--- config.mk ---
export PLATFORM = ihp-sg13g2
export DESIGN_NAME = retospect_bs_loader
export DESIGN_NICKNAME = d
export VERILOG_FILES = /design/src/rtl/retospect_pkg.sv /design/src/rtl/retospect_crc8_serial.sv /design/src/rtl/retospect_bs_loader.sv
export SDC_FILE = /design/constraint.sdc
export NUM_CORES = 1
export LEC_CHECK = 0
export BUFFER_PORTS_ARGS = -buffer_cell sg13g2_buf_4
export CAP_MARGIN = 20
export CORE_ASPECT_RATIO = 0.8
export CORE_MARGIN = 20
export CORE_UTILIZATION = 55
export DETAILED_ROUTE_END_ITERATION = 6
export PLACE_DENSITY_LB_ADDON = 0.12
export SLEW_MARGIN = 20
export SYNTH_ARGS = -nofsm -noshare
export SYNTH_HDL_FRONTEND = slang
export SYNTH_SLANG_ARGS = --single-unit
--- constraint.sdc ---
create_clock -name clk -period 2 [get_ports clk]
set_input_delay 0.2 -clock clk [delete_from_list [all_inputs] [get_ports clk]]
set_output_delay 0.2 -clock clk [all_outputs]
set_load 0.02 [all_outputs]
--- src/rtl/retospect_pkg.sv ---
// Shared types, constants and the serial CRC-8 step for the config-chain loader.
// The chain is one clockbox followed by N_CELLS cells.
package retospect_pkg;

  typedef enum logic [2:0] {
    StIdle,
    StShift,
    StVerify,
    StArm,
    StDone,
    StErr
  } state_e;

  localparam logic [7:0] CRC8_POLY = 8'h07;

  localparam int unsigned CLOCKBOX_BITS  = 48;
  localparam int unsigned CELL_BITS      = 19;
  localparam int unsigned N_CELLS        = 25;
  localparam int unsigned BS_LEN_DEFAULT = CLOCKBOX_BITS + N_CELLS * CELL_BITS;

  // MSB-first serial CRC-8 update by one bit.
  function automatic logic [7:0] crc8_step(input logic [7:0] crc, input logic b);
    logic fb;
    fb = crc[7] ^ b;
    return {crc[6:0], 1'b0} ^ (fb ? CRC8_POLY : 8'h00);
  endfunction

endpackage

--- src/rtl/retospect_crc8_serial.sv ---
// Bit-serial CRC-8 accumulator (init 0x00); clr has priority over en.
module retospect_crc8_serial
  import retospect_pkg::*;
(
  input  logic       clk,
  input  logic       reset,
  input  logic       clr,
  input  logic       en,
  input  logic       bit_i,
  output logic [7:0] crc_o
);

  logic [7:0] crc_q;

  always_ff @(posedge clk) begin
    if (reset || clr) begin
      crc_q <= 8'h00;
    end else if (en) begin
      crc_q <= crc8_step(crc_q, bit_i);
    end
  end

  assign crc_o = crc_q;

endmodule

--- src/rtl/retospect_bs_loader.sv ---
// Byte-stream loader: serialises bytes LSB-first into the config chain, recirculates the
// chain once to check its CRC, and arms the network with a one-cycle reset_nn pulse.
module retospect_bs_loader
  import retospect_pkg::*;
#(
  parameter int unsigned BS_LEN = BS_LEN_DEFAULT,
  parameter int unsigned CNT_W  = 10
) (
  input  logic       clk,
  input  logic       reset,
  input  logic       start,
  input  logic [7:0] s_data,
  input  logic       s_valid,
  output logic       s_ready,
  input  logic       bs_out,
  output logic       bs_in,
  output logic       config_en,
  output logic       reset_nn,
  output logic       busy,
  output logic       done,
  output logic       err
);

  localparam logic [CNT_W-1:0] LEN_M1 = CNT_W'(BS_LEN - 1);

  state_e           state_q, state_d;
  logic [7:0]       byte_q;
  logic [2:0]       bi_q;
  logic             full_q;
  logic [CNT_W-1:0] bit_cnt_q;
  logic [CNT_W-1:0] vcnt_q;

  logic       in_shift, in_verify, start_ok;
  logic       shift_en, last_bit, final_bit, accept, verify_last, crc_match;
  logic [7:0] crc_tx, crc_rb;

  always_comb begin
    in_shift    = (state_q == StShift);
    in_verify   = (state_q == StVerify);
    start_ok    = start && (state_q inside {StIdle, StDone, StErr});
    shift_en    = in_shift && full_q;
    final_bit   = shift_en && (bit_cnt_q == LEN_M1);
    last_bit    = shift_en && ((bi_q == 3'd7) || (bit_cnt_q == LEN_M1));
    // Refill on the buffer's last bit so back-to-back bytes shift without a bubble,
    // but never once the final chain bit is going out.
    s_ready     = in_shift && (!full_q || (last_bit && !final_bit));
    accept      = s_valid && s_ready;
    verify_last = in_verify && (vcnt_q == LEN_M1);
    // Compare including the bit readback is consuming on this edge.
    crc_match   = (crc8_step(crc_rb, bs_out) == crc_tx);
    config_en   = shift_en || in_verify;
    if (in_verify) begin
      bs_in = bs_out;
    end else if (shift_en) begin
      bs_in = byte_q[bi_q];
    end else begin
      bs_in = 1'b0;
    end
    reset_nn = (state_q == StArm);
    busy     = in_shift || in_verify || (state_q == StArm);
    done     = (state_q == StDone);
    err      = (state_q == StErr);
  end

  always_comb begin
    state_d = state_q;
    unique case (state_q)
      StIdle, StDone, StErr: if (start) state_d = StShift;
      StShift:               if (final_bit) state_d = StVerify;
      StVerify:              if (verify_last) state_d = crc_match ? StArm : StErr;
      StArm:                 state_d = StDone;
      default:               state_d = StIdle;
    endcase
  end

  always_ff @(posedge clk) begin
    if (reset) begin
      state_q   <= StIdle;
      byte_q    <= 8'h00;
      bi_q      <= 3'd0;
      full_q    <= 1'b0;
      bit_cnt_q <= '0;
      vcnt_q    <= '0;
    end else begin
      state_q <= state_d;
      if (start_ok) begin
        byte_q    <= 8'h00;
        bi_q      <= 3'd0;
        full_q    <= 1'b0;
        bit_cnt_q <= '0;
        vcnt_q    <= '0;
      end else begin
        if (accept) begin
          byte_q <= s_data;
          bi_q   <= 3'd0;
          full_q <= 1'b1;
        end else if (last_bit) begin
          // Unshifted high bits of the final byte are dropped here.
          full_q <= 1'b0;
        end else if (shift_en) begin
          bi_q <= bi_q + 3'd1;
        end
        if (shift_en) bit_cnt_q <= bit_cnt_q + CNT_W'(1);
        if (in_verify) vcnt_q <= vcnt_q + CNT_W'(1);
      end
    end
  end

  retospect_crc8_serial u_crc_tx (
    .clk   (clk),
    .reset (reset),
    .clr   (start_ok),
    .en    (shift_en),
    .bit_i (bs_in),
    .crc_o (crc_tx)
  );

  retospect_crc8_serial u_crc_rb (
    .clk   (clk),
    .reset (reset),
    .clr   (start_ok),
    .en    (in_verify),
    .bit_i (bs_out),
    .crc_o (crc_rb)
  );

endmodule

==> flow_summary.ini, run 1 <==
[logic_synthesis]
synth_most_common_cell = dfrbpq_1
synth_flop_cell = dfrbpq_1
ys_seq_area_share_pct = 50.16
ys_ff_latch = 51
netlist_area_um2 = 4981
yosysTopAreaCell = dfrbpq_1
syn_avg_cell_area_um2 = 16.66
netlist_top_cells_area = dfrbpq_1 (50%), xor2_1 (7.0%), nand2_1 (6.3%)
syn_inst = 299
netlist.area_leader.share_pct = 50.16
synthTopCellsByCount = dfrbpq_1 (51), nand2_1 (43), nor2_1 (36), a21oi_1 (26), xor2_1 (24)
synth_cell_types = 33
yosysWarnings = 1

[setup_path]
r2r_end = byte_q[3]
critPathLaunchType = flip-flop
cp_data_arrival_time_ns = 1.31
crit_path_cell_trace = buf_1 > nor2b_2 > and3_1 > a22oi_1 > inv_1 > buf_4
r2r_slack_ns = 0.64
crit_type = flip-flop to primary output
crit_path_max_incr_delay_ns = 0.28
reg2reg_depth = 7
path_buf_inv = 3
cp_slowest_cell = and3_1
cp.required_ns = 1.80
timing.rr.start = state_q[0]
endpoint_kind = primary output
critPathTopFamily = simple AND/OR/NAND/NOR gates
cp_max_fo = 8

[drt]
drt-wirelength-per-cell_um = 19.32
drc = 0
vias = 2014
dr.pass1.iters = 4
detail-route-antenna-nets = 0
wl_um = 7379
drtIter0Drc = 95
via_per_inst = 5.272

[floorplan]
dieArea_um2 = 18320
tap_cells = 0
rows = 21
dieHeight_um = 125.1
io_pins = 20
core_um2 = 8421
initial_utilization_pct = 59.15
die_w_um = 146.4

[place]
dp_hpwl_um = 5714
dp_cells = 368
port_buffers = 19
place.gp.congestion = 0.4795

[cts]
holdBufCountCts = 0
cts_tree = built
cts.clk_slew.worst_paths_ns = 0.04
cts_root_buf = buf_4
cts_buffers = 9
postCtsSetupBuffers = 0
htree_levels = 3
post_cts_resized = 0
numClockSinks = 51
clockBufferDepth = 2
clk_latency_ns = 0.24

[timing]
slew_violations = 0
fin_crit_sh_pct = 75.58
fanout_violations = 0
layout_min_cycle_time_ns = 1.512
slew_headroom_pct = 87.64
tightest_slew_ns = 0.3099
fin_skew_ns = 0.006197
fmax_mhz = 661.6
hold_viol_final = 0
finalSetupViolCount = 0
finalSetupTns_ns = 0
rsz0062_at_grt = no

[power_and_ir_drop]
p_per_area_nw_per_um2 = 335.5
p_leak_nw = 189.7
ir_worst_vdd_uv = 3094

[worst_hold_path]
min_path_type = input port to flip-flop
worstHoldEndpoint = state_q[0]
holdPathStages = 2
worstHoldStart = reset

[layout]
syn_to_final_growth_pct = 14.90
diodes = 0
postLayoutCoreUtil_pct = 67.96
fillCellCount = 426
drive_above_1_share_pct = 9.162
nets = 392
final_cells = 382

[global_routing]
grt_pass1_vias = 2078
grt_max_degree = 9
grt_first_pass_wirelength_um = 12300
antenna_found_initial = 0
gr-usage-all-layers_pct = 5.901
overflow = 0

[flow_run]
cap_violations = 0

[run_status]
outcome = finished clean
## layout by cell type, fill, tap and decap left out, types with 6 or more instances in the layout
cell type,instances
nand2_1,43
nor3_1,7
a21oi_1,26
inv_1,14
xor2_1,24
and2_1,6
dfrbpq_1,51
buf_4,28
xnor2_1,8
buf_1,14
nor4_1,7
nand2b_1,14
and3_1,6
nand3_1,10
nor2_1,36
tiehi,51
## per-stage QoR
stage	hold slack, ns	cell area [um^2]	worst slack [ns]	total power, W
after global routing	0.08189	5723	0.3435	0.001985
final	0.1103	5723	0.4885	0.001920
after global placement	0.2937	5565	0.7035	0.001545
after CTS	0.1015	5723	0.4612	0.001933
after detailed placement	0.3015	5565	0.6662	0.001548
after floorplan	0.2527	5343	0.9066	0.001508
## logic make-up (layout without fill, tap and decap cells)
family	after synthesis	after routing	synth area share, %
AOI/OAI and AO/OA	35	35	6.812
xor gates and xnor gates	32	32	9.326
buffers and inverters	24	57	4.299
other	1	51	0.1457
muxes	3	3	1.894
DFF	51	51	50.16
and+or+nand+nor	153	153	27.36
## worst max path at each step
stage                          start         to  slack [ns]  cells after the start
final                     state_q[0]      bs_in        0.49                      6
after global routing      state_q[0]      bs_in        0.34                      6
after CTS                 state_q[0]      bs_in        0.46                      6
after detailed placement  state_q[0]  byte_q[1]        0.67                      7
after global placement    state_q[0]  byte_q[1]        0.70                      7
after floorplan           state_q[0]      bs_in        0.91                      7
## sequential cells by signal (all words and copies together) (netlist names)
name and count:
bit_cnt_q 10, state_q 3, u_crc_rb.crc_o 8, vcnt_q 10, byte_q 8, u_crc_tx.crc_o 8
full_q 1, bi_q 3
## power by group
group	total, W	internal (W)	switching (W)
combinational	0.000131	0.0000517	0.0000790
clock	0.000390	0.000173	0.000217
sequential	0.00140	0.00139	0.00000701
total	0.00192	0.00162	0.000303
## layer usage
metal / routed length [um] / share of wire [%] / GRT usage [%] / vias up
Metal2: 4034 / 55 / 14.78 / 830
Metal1: - / - / - / 1153
Metal3: 3156 / 43 / 9.245 / 31
Metal5: 0 / 0 / 0 / -
Metal4: 188 / 2.5 / 0.3038 / 0
## cell type report
cell class | count | area [um^2] | share of cell area (%)
Sequential cell | 51 | 2498 | 43.66
Tie cell | 51 | 370.1 | 6.468
Timing Repair Buffer | 34 | 386.5 | 6.753
Inverter | 9 | 48.99 | 0.8561
Clock inverter | 5 | 27.22 | 0.4756
Multi-Input combinational cell | 223 | 2261 | 39.51
Clock buffer | 9 | 130.6 | 2.283
## worst register-to-register path: stages, from the launching register on
cell and delay, ns:
dfrbpq_1 0.18, buf_1 0.15, nor2b_2 0.20, nand3_1 0.14
a221oi_1 0.20, buf_1 0.20, nand2b_1 0.10, a21oi_1 0.06
Power figures use the tool's default switching activity.
==> inputs of run 2 (changes only) <==
CORE_UTILIZATION = 54   (was 55)
clock period = 1.22 ns   (was 2 ns; I/O delays follow)
==> flow_summary.ini, run 2 (synthesized netlist as in run 1, its figures left out) <==
[floorplan]
dieHeight_um = 125.9
io_pins = 20
tap_cells = 0
core_um2 = 8901
initial_utilization_pct = 55.95
die_w_um = 147.4
rows = 22
dieArea_um2 = 18550

[drt]
drtIter0Drc = 86
drc = 0
drt-wirelength-per-cell_um = 18.88
via_per_inst = 5.255
vias = 2165
detail-route-antenna-nets = 0
dr.pass1.iters = 4
wl_um = 7779

[setup_path]
startpoint = bi_q[1]
crit_path_cell_trace = mux4_1 > mux2_2 > a22oi_1 > inv_1 > buf_4
crit_path_end = bs_in
cp.required_ns = 1.10
crit_type = flip-flop to primary output
timing.rr.start = state_q[1]
cp_max_fo = 5
r2r_end = bit_cnt_q[7]
r2r_slack_ns = 0.07
crit_path_max_incr_delay_ns = 0.24
cp.depth = 5
endpoint_kind = primary output
cp_data_arrival_time_ns = 1.08
critPathTopFamily = multiplexers
reg2reg_depth = 7
path_buf_inv = 2
cp_slowest_cell = mux4_1
critPathLaunchType = flip-flop

[global_routing]
gr-usage-all-layers_pct = 5.931
grt_pass1_vias = 2163
antenna_found_initial = 0
overflow = 0
grt_max_degree = 9
grt_first_pass_wirelength_um = 12540

[timing]
fin_ws_ns = 0.02196
fin_crit_sh_pct = 98.20
fmax_mhz = 834.7
slew_violations = 0
fin_skew_ns = 0.004306
rsz0062_at_grt = yes
fanout_violations = 0
slew_headroom_pct = 90.14
hold_viol_final = 0
layout_min_cycle_time_ns = 1.198
tightest_slew_ns = 0.2472
finalSetupViolCount = 0

[layout]
postLayoutCoreUtil_pct = 67.59
syn_to_final_growth_pct = 20.80
drive_above_1_share_pct = 13.59
diodes = 0
fillCellCount = 458
reg.largest.list = bit_cnt_q x10, vcnt_q x10
layout_commonest_cell = tiehi
final_cell_mix = tiehi (51), dfrbpq_1 (47), nand2_1 (43), nor2_1 (35), buf_1 (33)
nets = 422

[place]
place.gp.congestion = 0.4828
place_ws_ns = 0.04232
dp_hpwl_um = 5901
port_buffers = 19

[cts]
clockBufferDepth = 2
numClockSinks = 51
cts_root_buf = buf_4
cts_buffers = 9
htree_levels = 3
cts.clk_slew.worst_paths_ns = 0.05
cts_tree = built
clk_latency_ns = 0.23

[run_status]
outcome = finished clean

[worst_hold_path]
min_path_type = input port to flip-flop

[power_and_ir_drop]
p_per_area_nw_per_um2 = 527.5
ir_worst_vdd_uv = 8235
p_leak_nw = 203.7

[flow_run]
cap_violations = 0
-- run 2: final cells by class --
class	instances	area, um^2	area share, %
Clock inverter	5	27.22	0.4524
Multi-Input combinational cell	223	2279	37.88
Timing Repair Buffer	64	653.2	10.86
Sequential cell	51	2506	41.65
Tie cell	51	370.1	6.152
Inverter	9	50.80	0.8444
Clock buffer	9	130.6	2.171
-- run 2: worst min-delay path by stage --
| stage | startpoint | endpoint | slack (ns) | depth (start not counted) |
|---|---|---|---|---|
| final | reset | state_q[0] | 0.03 | 2 |
| after global placement | reset | state_q[0] | 0.28 | 2 |
| after detailed placement | reset | state_q[0] | 0.28 | 2 |
| after global routing | reset | state_q[0] | 0.008 | 2 |
| after floorplan | reset | state_q[0] | 0.17 | 1 |
| after CTS | reset | state_q[0] | 0.02 | 2 |
-- run 2: power by group --
group          switching (W)  total (W)  internal (W)
Sequential         0.0000116    0.00230       0.00228
Combinational       0.000135   0.000243      0.000108
Clock               0.000350   0.000634      0.000284
-- run 2: per-layer routing --
layer / global-route usage [%] / part of all wire (%) / vias to the layer above / wire length [um]
Metal5: 0 / 0 / - / 0
Metal4: 0 / 1.5 / 0 / 115
Metal1: - / - / 1214 / -
Metal3: 9.224 / 42 / 35 / 3254
Metal2: 15.27 / 57 / 916 / 4409
-- run 2: what timing repair did --
item	CTS	global route
setup buffers	4	11
gates resized for setup	3	14
hold buffers	0	0
setup endpoints to repair	2	38
cloned	0	0
pin swaps	1	5
-- run 2: through the flow --
stage	hold slack, ns	instances	setup TNS [ns]	cell area, um^2	power [W]
2_1_floorplan	0.1747	349	0	5343	0.002472
3_5_place_dp	0.2765	383	0	5710	0.002552
6_report	0.03471	412	0	6017	0.003174
4_1_cts	0.02126	401	-0.02480	5904	0.003183
5_1_grt	0.008245	412	-0.1811	6017	0.003267
3_3_place_gp	0.2759	383	0	5710	0.002549
-- run 2: worst register-to-register path, stage delays in order, from the launching register on --
cell and delay [ns]:
dfrbpq_2 0.22, buf_1 0.08, nand3b_1 0.14, nor4_2 0.23, buf_1 0.14, nand2_1 0.06
xor2_1 0.10, nor2_1 0.06
==> inputs of run 3 (changes only) <==
CORE_UTILIZATION = 40   (was 54)
RECOVER_POWER = 25   (was not set)
==> flow_summary.ini, run 3 (synthesized netlist as in run 1, its figures left out) <==
[drt]
via_per_inst = 5.108
drt-wirelength-per-cell_um = 19.25
dr.pass1.iters = 4
drc = 0
drtIter0Drc = 89
detail-route-antenna-nets = 0
vias = 2171
wl_um = 8180

[power_and_ir_drop]
p_switching_w = 0.0005170
p_int_w = 0.002687
power_frac_comb_pct = 8.0
seqPwrFrac_pct = 71.8
p_leak_nw = 369.1
ir_worst_vdd_uv = 6425
netSwitchingFraction_pct = 16.14
p_per_area_nw_per_um2 = 520.4
clockPowerShare_pct = 20.2

[global_routing]
grt_pass1_vias = 2239
grt_first_pass_wirelength_um = 13080
metal3_usage_pct = 9.036
grtUsagemetal4_pct = 0
top_usage_layer = Metal2
overflow = 0
grtUsagemetal2_pct = 11.17
gr-usage-all-layers_pct = 5.006
grt_max_degree = 9
antenna_found_initial = 0

[layout]
final_cell_mix = tiehi (51), dfrbpq_1 (44), buf_1 (44), nand2_1 (42), nor2_1 (35)
nets = 435
layout_commonest_cell = tiehi
drive_above_1_share_pct = 14.59
fillCellCount = 699
reg.largest.list = bit_cnt_q x10, vcnt_q x10
syn_to_final_growth_pct = 23.61
multi_input_area_um2 = 2297
diodes = 0
area.sequential_um2 = 2511

[cts]
cts_tree = built
htree_levels = 3
cts_root_buf = buf_4
cts.clk_slew.worst_paths_ns = 0.05
clk_latency_ns = 0.23
clockBufferDepth = 2
holdBufCountCts = 0
cts_buffers = 9
numClockSinks = 51

[floorplan]
die_w_um = 164.8
rows = 25
initial_utilization_pct = 42.39
tap_cells = 0
core_um2 = 11750
dieArea_um2 = 23030
dieHeight_um = 139.8
io_pins = 20

[worst_hold_path]
worstHoldStart = reset
holdPathStages = 2
min_path_type = input port to flip-flop
worstHoldEndpoint = state_q[0]

[timing]
fanout_violations = 0
fmax_mhz = 840.3
tightest_slew_ns = 0.1912
slew_violations = 0
whs_ns = 0.03736
fin_skew_ns = 0.004913
fin_crit_sh_pct = 97.55
slew_headroom_pct = 92.38
finalSetupViolCount = 0
layout_min_cycle_time_ns = 1.190
finalSetupTns_ns = 0
rsz0062_at_grt = yes
fin_ws_ns = 0.02989
hold_viol_final = 0

[run_status]
outcome = finished clean

[flow_run]
cap_violations = 0

[setup_path]
reg2reg_depth = 5
cp_max_fo = 6
cp.required_ns = 1.10
critPathLaunchType = flip-flop
timing.rr.start = bit_cnt_q[6]
endpoint_kind = primary output
r2r_end = state_q[1]
cp_data_arrival_time_ns = 1.07
r2r_slack_ns = 0.07
crit_type = flip-flop to primary output

[place]
place_ws_ns = -0.02902
place.gp.congestion = 0.4804
dp_hpwl_um = 6235
port_buffers = 19
-- run 3: worst max-delay path, stage by stage, from the launching register on --
cell and delay [ns]:
dfrbpq_2 0.22, mux4_1 0.23, mux2_2 0.17, a22oi_1 0.09
inv_1 0.05, buf_4 0.08
-- run 3: area by class of cell --
type,count,area share [%]
Tie cell,51,6.012
Sequential cell,51,40.79
Multi-Input combinational cell,223,37.31
Inverter,9,0.7958
Clock buffer,9,2.122
Timing Repair Buffer,77,12.53
Clock inverter,5,0.4421
-- run 3: worst max-delay path by stage --
stage / end / startpoint / slack (ns) / cells past startpoint
2_1_floorplan: bit_cnt_q[9] / state_q[0] / 0.16 / 6
4_1_cts: bs_in / bi_q[1] / -0.002 / 5
5_1_grt: bs_in / bi_q[1] / -0.05 / 5
6_report: bs_in / bi_q[1] / 0.03 / 5
3_3_place_gp: u_crc_tx.crc_o[2] / state_q[0] / 0.05 / 6
3_5_place_dp: u_crc_tx.crc_o[2] / state_q[0] / -0.03 / 5
-- run 3: metrics by stage --
stage               total power (W)  cell area, um^2  util [%]  instances
floorplan                  0.002472             5343         -        349
CTS                        0.003215             5980     50.90        409
global route               0.003320             6156     52.40        425
finish                     0.003204             6156     52.40        425
global placement           0.002560             5737     48.83        386
detailed placement         0.002563             5737     48.83        386
-- run 3: power groups by stage --
stage	registers (W)	clock network, W	logic, W
floorplan	0.00232	0	0.000149
global placement	0.00233	0	0.000232
detailed placement	0.00233	0	0.000234
CTS	0.00230	0.000677	0.000242
global route	0.00230	0.000739	0.000283
finish	0.00230	0.000648	0.000257
-- run 3: metal layers --
metal	wire length [um]	part of all wire, %	vias to the layer above
Metal1	-	-	1237
Metal2	4248	52	915
Metal3	3801	46	19
Metal4	130	1.6	0
Metal5	0	0	-
-- run 3: what timing repair did --
item	in CTS	in global routing
setup buffers	9	16
resized for setup	10	16
endpoints found under the setup margin	5	24
pin swaps	5	3
